$ cat src/rtl/trap_ctrl.sv
// Trap entry / mret sequencer for the EX stage.
// Owns the privilege mode and is the only writer of trap CSRs through one write port.
module trap_ctrl #(
  parameter int         XLEN     = 32,
  parameter logic [1:0] RST_PRIV = 2'b11
) (
  input  logic            clk,
  input  logic            rstn,
  input  logic            exc_valid,
  input  logic [XLEN-1:0] exc_cause,
  input  logic [XLEN-1:0] exc_tval,
  input  logic [XLEN-1:0] ex_pc,
  input  logic            mret_valid,
  input  logic [XLEN-1:0] i_mtvec,
  input  logic [XLEN-1:0] i_mstatus,
  input  logic [XLEN-1:0] i_mepc,
  output logic            req_ack,
  output logic            stall,
  output logic            csr_w_en,
  output logic [11:0]     csr_w_addr,
  output logic [XLEN-1:0] csr_w_data,
  output logic [1:0]      priv_mode,
  output logic            redirect_valid,
  output logic [XLEN-1:0] redirect_pc
);

  // state   | meaning
  // IDLE    | waiting for exception or mret
  // T_EPC   | trap: write mepc
  // T_CAUSE | trap: write mcause
  // T_TVAL  | trap: write mtval
  // T_STAT  | trap: write mstatus (stack MIE/priv)
  // T_RDR   | trap: redirect to trap vector
  // R_STAT  | mret: write mstatus (unstack MIE)
  // R_RDR   | mret: redirect to mepc, drop privilege
  typedef enum logic [2:0] {
    IDLE, T_EPC, T_CAUSE, T_TVAL, T_STAT, T_RDR, R_STAT, R_RDR
  } state_t;

  localparam logic [11:0] CSR_MSTATUS = 12'h300;
  localparam logic [11:0] CSR_MEPC    = 12'h341;
  localparam logic [11:0] CSR_MCAUSE  = 12'h342;
  localparam logic [11:0] CSR_MTVAL   = 12'h343;
  localparam logic [1:0]  PRIV_M      = 2'b11;

  state_t          state, state_d;
  logic [XLEN-1:0] cause_q, tval_q, epc_q;
  logic [1:0]      prev_priv_q, mpp_q;
  logic            take_trap, take_mret;
  logic [XLEN-1:0] trap_stat, mret_stat, mtvec_base, vec_off;

  // mret outside M mode is an illegal instruction and takes the trap path
  assign take_trap = exc_valid | (mret_valid & (priv_mode != PRIV_M));
  assign take_mret = ~exc_valid & mret_valid & (priv_mode == PRIV_M);

  assign stall   = (state != IDLE) | exc_valid | mret_valid;
  assign req_ack = (state == IDLE) & (exc_valid | mret_valid);

  always_ff @(posedge clk or negedge rstn) begin
    if (!rstn) begin
      state       <= IDLE;
      priv_mode   <= RST_PRIV;
      cause_q     <= '0;
      tval_q      <= '0;
      epc_q       <= '0;
      prev_priv_q <= '0;
      mpp_q       <= '0;
    end else begin
      state <= state_d;
      if (state == IDLE && take_trap) begin
        cause_q     <= exc_valid ? exc_cause : XLEN'(2);
        tval_q      <= exc_valid ? exc_tval : '0;
        epc_q       <= ex_pc;
        prev_priv_q <= priv_mode;
        priv_mode   <= PRIV_M;
      end else if (state == IDLE && take_mret) begin
        mpp_q <= i_mstatus[12:11];
      end
      if (state == R_RDR) priv_mode <= mpp_q;
    end
  end

  always_comb begin
    state_d = state;
    case (state)
      IDLE: begin
        if (take_trap)      state_d = T_EPC;
        else if (take_mret) state_d = R_STAT;
      end
      T_EPC:   state_d = T_CAUSE;
      T_CAUSE: state_d = T_TVAL;
      T_TVAL:  state_d = T_STAT;
      T_STAT:  state_d = T_RDR;
      T_RDR:   state_d = IDLE;
      R_STAT:  state_d = R_RDR;
      R_RDR:   state_d = IDLE;
      default: state_d = IDLE;
    endcase
  end

  always_comb begin
    csr_w_en       = 1'b0;
    csr_w_addr     = '0;
    csr_w_data     = '0;
    redirect_valid = 1'b0;
    redirect_pc    = '0;

    trap_stat        = i_mstatus;
    trap_stat[12:11] = prev_priv_q;
    trap_stat[7]     = i_mstatus[3];
    trap_stat[3]     = 1'b0;

    mret_stat        = i_mstatus;
    mret_stat[3]     = i_mstatus[7];
    mret_stat[7]     = 1'b1;
    mret_stat[12:11] = 2'b00;

    mtvec_base = {i_mtvec[XLEN-1:2], 2'b00};
    vec_off    = {cause_q[XLEN-3:0], 2'b00};

    case (state)
      T_EPC: begin
        csr_w_en   = 1'b1;
        csr_w_addr = CSR_MEPC;
        csr_w_data = {epc_q[XLEN-1:2], 2'b00};
      end
      T_CAUSE: begin
        csr_w_en   = 1'b1;
        csr_w_addr = CSR_MCAUSE;
        csr_w_data = cause_q;
      end
      T_TVAL: begin
        csr_w_en   = 1'b1;
        csr_w_addr = CSR_MTVAL;
        csr_w_data = tval_q;
      end
      T_STAT: begin
        csr_w_en   = 1'b1;
        csr_w_addr = CSR_MSTATUS;
        csr_w_data = trap_stat;
      end
      T_RDR: begin
        redirect_valid = 1'b1;
        // vectored mode only applies to interrupts
        if (i_mtvec[1:0] == 2'b01 && cause_q[XLEN-1]) redirect_pc = mtvec_base + vec_off;
        else                                           redirect_pc = mtvec_base;
      end
      R_STAT: begin
        csr_w_en   = 1'b1;
        csr_w_addr = CSR_MSTATUS;
        csr_w_data = mret_stat;
      end
      R_RDR: begin
        redirect_valid = 1'b1;
        redirect_pc    = i_mepc;
      end
      default: ;
    endcase
  end

endmodule

$ cat config.mk
export PLATFORM = ihp-sg13g2
export DESIGN_NAME = trap_ctrl
export DESIGN_NICKNAME = d
export VERILOG_FILES = /design/src/rtl/trap_ctrl.sv
export SDC_FILE = /design/constraint.sdc
export NUM_CORES = 1
export LEC_CHECK = 0
export BUFFER_PORTS_ARGS = -buffer_cell sg13g2_buf_2
export CORE_MARGIN = 20
export CORE_UTILIZATION = 32
export CTS_CLUSTER_SIZE = 7
export DETAILED_ROUTE_END_ITERATION = 12
export PLACE_DENSITY = 0.55
export SYNTH_ARGS = -nofsm -noshare
export SYNTH_HDL_FRONTEND = slang
export SYNTH_SLANG_ARGS = --single-unit
$ cat constraint.sdc
create_clock -name clk -period 8.33 [get_ports clk]
set_input_delay 1.666 -clock clk [delete_from_list [all_inputs] [get_ports clk]]
set_output_delay 1.666 -clock clk [all_outputs]
set_load 0.005 [all_outputs]
# Word-level counts from Yosys, hierarchy flattened
# Cells that the tools add are included.
word_totals:
  reg_bits: 105
  inputBits: 196
  output_inout_bits: 82
  word_cells: 52
op_classes:
  addsub: 1
  n_eq_ne: 11
  muxes: 13
  bitwise: 10
  reduce_logical: 10
ops:
  columns: ["operator", "count"]
  rows:
  - ["32-bit one-hot mux with 5 select lines", 1]
  - ["32-bit 2-to-1 mux", 3]
  - ["32-bit one-hot mux with 2 select lines", 1]
  - ["10-bit one-hot mux with 4 select lines", 1]
  - ["32-bit adder", 1]
  - ["3-bit one-hot mux with 7 select lines", 1]
  - ["3-bit equality test (second input constant)", 4]
  - ["3-bit by 2-bit equality test with 1-bit output (second input constant)", 2]
  - ["3-bit 2-to-1 mux", 2]
  - ["5-bit OR reduction", 1]
  - ["1-bit bitwise AND", 4]
  - ["2-bit 2-to-1 mux", 2]
  - ["1-bit bitwise OR", 4]
  - ["2-bit OR reduction", 2]
  - ["3-bit by 1-bit equality test with 1-bit output (second input constant)", 1]
  - ["1-bit logical AND", 3]
  - ["3-bit zero test", 1]
  - ["3-bit inequality test (second input constant)", 1]
  - ["3-bit nonzero test", 1]
  - ["2-bit by 1-bit equality test with 1-bit output (second input constant)", 1]
  - ["2-bit equality test (second input constant)", 1]
  - ["1-bit 2-to-1 mux", 2]
  - ["2-bit inequality test (second input constant)", 1]
  - ["1-bit NOT", 2]
  - ["other kinds (2)", 2]

# Depth between registers and ports, before layout
# Gate-level depths: netlist of run 1.
depth:
  word_depth: 6
  mapped_depth: 16
  mapped_depth_nobuf: 12

# Worst setup path after synthesis of run 1
# OpenSTA, ideal clock, no wires.
synth_timing:
  kind: "input -> output"
  from: "input port i_mtvec[3]"
  to: "output port redirect_pc[31]"
  arrival_ns: 3.332
  required_ns: 6.664
  setup_slack_ns: 3.332
  stages: 15
  path_buffers: 3
  cell_sequence: "buf_8 -> a21o_1 -> a221oi_1 -> nor4_2 -> o21ai_1 -> nand3_1 -> a221oi_1 -> buf_2 -> a22oi_1 -> buf_4 -> nor3_2 -> o21ai_1 -> nand3_1 -> mux2_1 -> a221oi_1"
synth_via:
  elab_chain_len: 3
synth_rtl:
  columns: ["item", "line_no", "rtl"]
  rows:
  - ["from (decl)", "14", "input logic [XLEN-1:0] i_mtvec,"]
  - ["32-bit adder", "145", "if (i_mtvec[1:0] == 2'b01 && cause_q[XLEN-1]) redirect_pc = mtvec_base + vec_off;"]
  - ["32-bit 2-to-1 mux", "145", null]
  - ["32-bit one-hot mux with 2 select lines", "121", "case (state)"]
  - ["to (decl)", "24", "output logic [XLEN-1:0] redirect_pc"]
# Every way passes these cells.

# Final worst setup path of run 1
# Same ends and word-level chain as after synthesis.

==> results of run 1 <==
==> report_power, final <==
part,switching (W),internal (W)
combinational,0.000592,0.000498
clock,0.000157,0.000291
sequential,0.000126,0.000981
==> stage by stage <==
step                worst slack (ps)  total power, W  hold WS (ps)  instance area, um^2
global route                    2327        0.002828         294.5                16570
floorplan                       3332        0.001820         257.7                13680
finish                          2506        0.002646         284.0                16570
CTS                             2553        0.002665         282.7                16570
global placement                2598        0.002199         272.3                15780
detailed placement              2575        0.002208         277.9                15780
==> tightest hold or removal path, delay by kind of cell, from the launching register on <==
kind               cells  cell delay (ps)
AOI/OAI and AO/OA      1               40
DFF                    1              180
and+or+nand+nor        1               40
==> Yosys cell counts, drive strengths merged <==
| master | instances | area [um^2] |
|---|---|---|
| a21o | 13 | 165.1 |
| a21oi | 60 | 549.8 |
| a221oi | 10 | 145.2 |
| a22oi | 104 | 1128 |
| and2 | 24 | 217.7 |
| and3 | 11 | 139.7 |
| and4 | 3 | 43.55 |
| buf | 113 | 1011 |
| dfrbpq | 103 | 5046 |
| inv | 87 | 473.6 |
| mux2 | 63 | 1143 |
| nand2 | 80 | 580.6 |
| nand2b | 10 | 90.72 |
| nand3 | 35 | 317.5 |
| nand3b | 2 | 25.40 |
| nand4 | 7 | 76.20 |
| nor2 | 76 | 551.6 |
| nor2b | 6 | 54.43 |
| nor3 | 18 | 185.1 |
| nor4 | 10 | 152.4 |
| o21ai | 70 | 635.0 |
| or2 | 11 | 99.79 |
| or3 | 2 | 25.40 |
| or4 | 2 | 29.03 |
| tielo | 1 | 7.258 |
| xnor2 | 36 | 522.5 |
| xor2 | 15 | 217.7 |
==> layer usage <==
| metal | vias up | share of wire | global-route usage |
|---|---|---|---|
| Metal1 | 3940 | - | - |
| Metal5 | - | 0 | 0 |
| Metal4 | 0 | 0.019 | 0 |
| Metal3 | 96 | 0.49 | 0.1500 |
| Metal2 | 3469 | 0.49 | 0.2009 |
==> registers in the layout, summed over array words and instances (netlist names) <==
name and cells:
cause_q 32, epc_q 30, mpp_q 2, prev_priv_q 2, priv_mode 2, state 3, tval_q 32
==> kinds of logic (layout without fill, tap and decap cells) <==
family,after synthesis,count (layout)
and+or+nand+nor,297,297
AOI/OAI and AO/OA,257,257
buffers and inverters,200,474
DFF,103,103
muxes,63,63
xor gates and xnor gates,51,51
other,1,7
==> cell type report <==
type,count,area [um^2]
inverter,87,473.6
timing repair buffer,361,3106
clock buffer,17,749.3
tie,7,50.80
sequential,103,5046
fill,2694,24680
multi-input combinational,668,7100
clock inverter,9,48.99
==> final timing paths <==
path	from	end	slack, ps	depth (start not counted)
min in group asynchronous	rstn	epc_q[11]	1590	1
min reg2reg	prev_priv_q[1]	prev_priv_q[1]	280	2
max in group asynchronous	rstn	cause_q[1]	5910	4
min	prev_priv_q[1]	prev_priv_q[1]	280	2
max	i_mtvec[3]	redirect_pc[31]	2510	14
max reg2reg	state[2]	cause_q[21]	6160	9
==> impl_results.md, run 1 <==
- Headroom to the max-slew limit: 0.8123
- Count of instances resized after the clock tree is built: 0
- TritonCTS buffer count: 17
- Number of storage elements in the synthesis netlist: 103
- Kind of end point of the critical path: output pin
- Result of the run: complete, but fails checks
- Remaining routing DRC violations: 0
- Unrepaired setup endpoints after global routing: false
- Post-Place Cells: ~1200
- Count of input and output buffers: ~270
- Count of TritonRoute iterations in the first routing pass: 6
- Vias in the first global route: around 8000
- Number of buffers added for setup after CTS: 0
- WL final: 40240 um
- Final slew viol count: 0
- Clock transition at the registers of the reported paths: about 30 ps
- Final total negative setup slack: 0 ps
- Worst Tran Pin Value: between 400 and 500 ps
- Most common library cell in the layout ignoring fill and taps: sg13g2_buf_2
- Number of buffer and inverter stages on the critical path: 2
- Util after Layout: 0.4018
- H-tree lvl count: 4
- Die extent in y: approximately 250 um
- Number of max-fanout violations in the final report: 1
- Post-DP HPWL: about 34000 um
- Average vias per placed instance: 5.994
- Number of placement rows: between 50 and 60
- Combinational family with the most area after synthesis: compound AO/OA/AOI/OAI gates
- Peak Freq: roughly 170 MHz
- Worst Clk Skew: approximately 3.4 ps
- Total Metal3 wirelength after detailed routing: 19700 um
- Routed wire length on Metal4: about 760 um
- CP peak stage delay: ~370 ps
- Highest-count cells in the layout ignoring fill and taps: sg13g2_buf_2, sg13g2_a22oi_1, sg13g2_dfrbpq_1
- CP cell instances: buf_2, a21o_1, a221oi_1, nor4_2, o21ai_1, nand3_1, a221oi_1, a22oi_1, nor3_2, o21ai_1, nand3_1, mux2_1, a221oi_1, buf_2
- Final layout net count: between 1000 and 1500
- Total Routing Usage GR: 0.08650
- CORE AREA: 41250 um^2
- I/O pin cnt: 278
- Well tap count: 0
- Share of layout cells above drive strength 1: 0.2340
- Library cell used as clock root buffer: sg13g2_buf_8
- Floorplan die area: 60730 um^2
- Failing checks: fanout limit
- Max FO, Critical Path: 7
- Setup CP Type: primary input to output pin
- Count of nets left with antenna violations after detail routing: 0
- Crit path time final: 5824 ps
- Post-synthesis xor/xnor area fraction: 0.05430
- Setup crit start kind: primary input
- Post-synthesis mux area share: 0.08385
- 1st-iter DRT viols: ~380
- CTS tree: done
- Initial antenna violation count: 0
- Critical Path Most Common Cell: sg13g2_a221oi_1
- LEAKAGE: 1618 nW
- Average wire per standard cell: 32.14 um
- Number of sinks driven by the clock tree: between 100 and 150
- Max-Cap Viols: 0
- First-pass GRT wire length: slightly below 60000 um
- Die width: ~250 um
- Total standard cell area after synthesis: approximately 14000 um^2
- Cells after synthesis: around 970
- Syn avg cell area: around 14 um^2
- Compound-gate portion of the synthesized area: 0.1924
- Ratio of total power to cell area: around 160 nW/um^2
- Share of the yosys chip area belonging to registers: 0.3701
- Count of yosys warnings during synthesis: 1
- Worst min-delay path class: flop to flop
- Largest delay contributor family on the critical path: compound AO/OA/AOI/OAI gates
- Maximum resistive drop on vdd: between 3000 and 4000 uV
- Fin crit share: 0.6991
- Vias: 7505
- Inserted Diodes: 0
- Buffers from clock root to sink, at most: 2
- Skew-Pair Late Insertion Delay: 300 ps
- Hold buffers post-CTS: 0
- Critical path's slowest cell: sg13g2_a221oi_1
- Remaining global-route overflow: 0
- Routed length on Metal2: between 15000 and 20000 um
- Final hold violations: 0
- Cell Count, Final, Fillers Out: 1252
- Share of synthesized cell area in and, or, nand and nor gates: 0.1899
- Number of distinct library cells after synthesis: 33
- Starting utilization of the core area: 0.3306
- Layout overhead on the synthesized area: 21.54%
- Final Wtd Congestion: between 0.5 and 0.6
- Arrival time at the worst endpoint: around 4200 ps
- Final setup violation count: 0
- Pin count of the biggest net entering global routing: 17
- Worst path required time: between 6000 and 7000 ps
Note: power is estimated with default switching activity, not from simulation.
==> run 2: changes to the inputs <==
==> constraint.sdc (replaced) <==
create_clock -name clk -period 5.8 [get_ports clk]
set_input_delay 1.16 -clock clk [delete_from_list [all_inputs] [get_ports clk]]
set_output_delay 1.16 -clock clk [all_outputs]
set_load 0.005 [all_outputs]
==> impl_results.md, run 2 (synthesized netlist as in run 1, its figures left out) <==
- Worst min-delay path class: flop to flop
- Setup crit start kind: primary input
- Headroom to the max-slew limit: 0.8189 (+0.006619)
- Worst Tran Pin Value: 454.1 ps (-16.60 ps)
- Registers with the most flip-flops: cause_q: 32 flops, tval_q: 32 flops, epc_q: 30 flops
- Routed length on Metal2: 19840 um (+0.28%)
- Layout overhead on the synthesized area: 21.70%
- Hold Path Depth: 1 (-1)
- Final setup violation count: 0 (unchanged)
- Beginning of the critical path: i_mtvec[2]
- WL final: 39870 um (-0.92%)
- Max-Cap Viols: 0 (unchanged)
- Final Wtd Congestion: 0.5847 (+1.4%)
- CORE AREA: 41250 um^2 (unchanged)
- Highest-count cells in the layout ignoring fill and taps: sg13g2_buf_2, sg13g2_a22oi_1, sg13g2_dfrbpq_1
- I/O pin cnt: 278 (unchanged)
- Area used by multi-input combinational logic: 7100 um^2 (unchanged)
- Count of nets left with antenna violations after detail routing: 0 (unchanged)
- Final hold violations: 0 (unchanged)
- Failing checks: fanout limit
- Inserted Diodes: 0 (unchanged)
- Fillcell total: 2674 (-0.74%)
- Worst path required time: 4640 ps (-2020 ps)
- Final slew viol count: 0 (unchanged)
- Die width: 246.4 um (unchanged)
- Final worst setup slack: 1076 ps (-1430 ps)
- Pin count of the biggest net entering global routing: 17 (unchanged)
- Number of buffer and inverter stages on the critical path: 2 (unchanged)
- Total Routing Usage GR: 0.08609 (-0.0004083)
- Number of placement rows: 53 (unchanged)
- Count of instances resized after the clock tree is built: 0 (unchanged)
- Vias: 7522 (+0.23%)
- Number of sinks driven by the clock tree: 103 (unchanged)
- Floorplan die area: 60730 um^2 (unchanged)
- Maximum resistive drop on vdd: 4160 uV (+15%)
- Remaining global-route overflow: 0 (unchanged)
- Well tap count: 0 (unchanged)
- CTS tree: done
- Setup slack at placement: 1044 ps (-1531 ps)
- Die extent in y: 246.4 um (unchanged)
- Unrepaired setup endpoints after global routing: false
- Peak Freq: about 210 MHz
- Average vias per placed instance: 5.994 (about the same)
- CP peak stage delay: 350 ps (-20 ps)
- Largest delay contributor family on the critical path: compound AO/OA/AOI/OAI gates
- FF/Latch Area: 5046 um^2 (unchanged)
- Hold buffers post-CTS: 0 (unchanged)
- Result of the run: complete, but fails checks
- First-pass GRT wire length: 58850 um (about the same)
- Critical register-to-register path startpoint: state[2]
- Count of TritonRoute iterations in the first routing pass: 4 (-2)
- Post-DP HPWL: 33720 um (-0.10%)
- Fin crit share: 0.8145
- Worst r2r path cells: 9 (unchanged)
- Ratio of total power to cell area: 229.0 nW/um^2 (+43%)
- Vias in the first global route: 7921 (-0.68%)
- Worst Clk Skew: 7.995 ps (+4.640 ps)
- Number of max-fanout violations in the final report: 1 (unchanged)
- Remaining routing DRC violations: 0 (unchanged)
- 1st-iter DRT viols: 311 (-18%)
- Share of layout cells above drive strength 1: 0.2335 (-0.0005594)
- Routed wire length on Metal4: 644 um (-15%)
- Most common library cell in the layout ignoring fill and taps: sg13g2_buf_2
- Starting utilization of the core area: 0.3306 (unchanged)
- Average wire per standard cell: 31.77 um (-1.2%)
- Critical path depth: 14 (unchanged)
- Max FO, Critical Path: 6 (-1)
- Arrival time at the worst endpoint: 3560 ps (-600 ps)
- Crit path time final: 4724 ps
- LEAKAGE: 1622 nW (+0.24%)
- Launch instance of the worst min-delay path: state[0]
- Skew-Pair Late Insertion Delay: 310 ps (about the same)
- Initial antenna violation count: 0 (unchanged)
- Total Metal3 wirelength after detailed routing: 19390 um (-1.6%)
- Count of input and output buffers: 268 (unchanged)
- TritonCTS buffer count: 17 (unchanged)
- Critical path's slowest cell: sg13g2_a221oi_1
- H-tree lvl count: 4 (unchanged)
- Critical Path Most Common Cell: sg13g2_a221oi_1
- Number of buffers added for setup after CTS: 0 (unchanged)
- Final total negative setup slack: 0 ps (unchanged)
- Final layout net count: 1444 (+0.21%)
- CP cell instances: buf_2, a21o_1, a221oi_1, nor4_2, o21ai_1, nand3_1, a221oi_1, a22oi_1, nor3_2, o21ai_1, nand3_1, mux2_1, a221oi_1, buf_2
- Buffers from clock root to sink, at most: 2 (unchanged)
- Setup CP Type: primary input to output pin
- Clock transition at the registers of the reported paths: 30 ps (about the same)
- Total power consumption of the routed design: 0.003801 W (+44%)
- Library cell used as clock root buffer: sg13g2_buf_8
- Kind of end point of the critical path: output pin
==> run 2: power by group <==
part           internal (W)  total, W  switching, W
Clock              0.000418  0.000647      0.000228
Sequential          0.00141   0.00159      0.000184
Combinational      0.000716   0.00156      0.000845
Total               0.00254   0.00380       0.00126
==> run 2: worst reg2reg max path: stages, from the launching register on <==
cell and delay [ps]:
sg13g2_dfrbpq_1 240, sg13g2_buf_1 160, sg13g2_nor3_1 390, sg13g2_nand2b_1 340, sg13g2_buf_1 190, sg13g2_buf_1 180
sg13g2_buf_1 180, sg13g2_buf_1 180, sg13g2_a22oi_1 130, sg13g2_inv_1 40
==> run 2: worst paths after layout <==
path,end,slack [ps]
hold / removal,state[0],270
hold reg to reg,state[0],270
setup reg to reg,cause_q[12],3640
setup / recovery,redirect_pc[31],1080
max in group asynchronous,cause_q[22],3750
min in group asynchronous,tval_q[3],1100
==> run 2: cell type report <==
type,instances,area share
Clock inverter,9,0.002952
Sequential cell,103,0.3040
Clock buffer,17,0.04515
Tie cell,7,0.003061
Timing Repair Buffer,364,0.1885
Inverter,87,0.02853
Multi-Input combinational cell,668,0.4278
==> run 2: layer usage <==
layer	share of wire	track usage	up-vias
Metal2	0.50	0.1999	3471
Metal3	0.49	0.1493	104
Metal1	-	-	3947
Metal5	0	0	-
Metal4	0.016	0.00007130	0
==> run 2: per-stage QoR <==
| step | area, um^2 | hold slack, ps | utilization | std cells |
|---|---|---|---|---|
| global placement | 15800 | 269.1 | 0.3829 | 1229 |
| global route | 16600 | 293.6 | 0.4023 | 1255 |
| detailed placement | 15800 | 267.9 | 0.3829 | 1229 |
| finish | 16600 | 272.9 | 0.4023 | 1255 |
| floorplan | 13680 | 257.7 | - | 978 |
| CTS | 16600 | 277.7 | 0.4023 | 1255 |
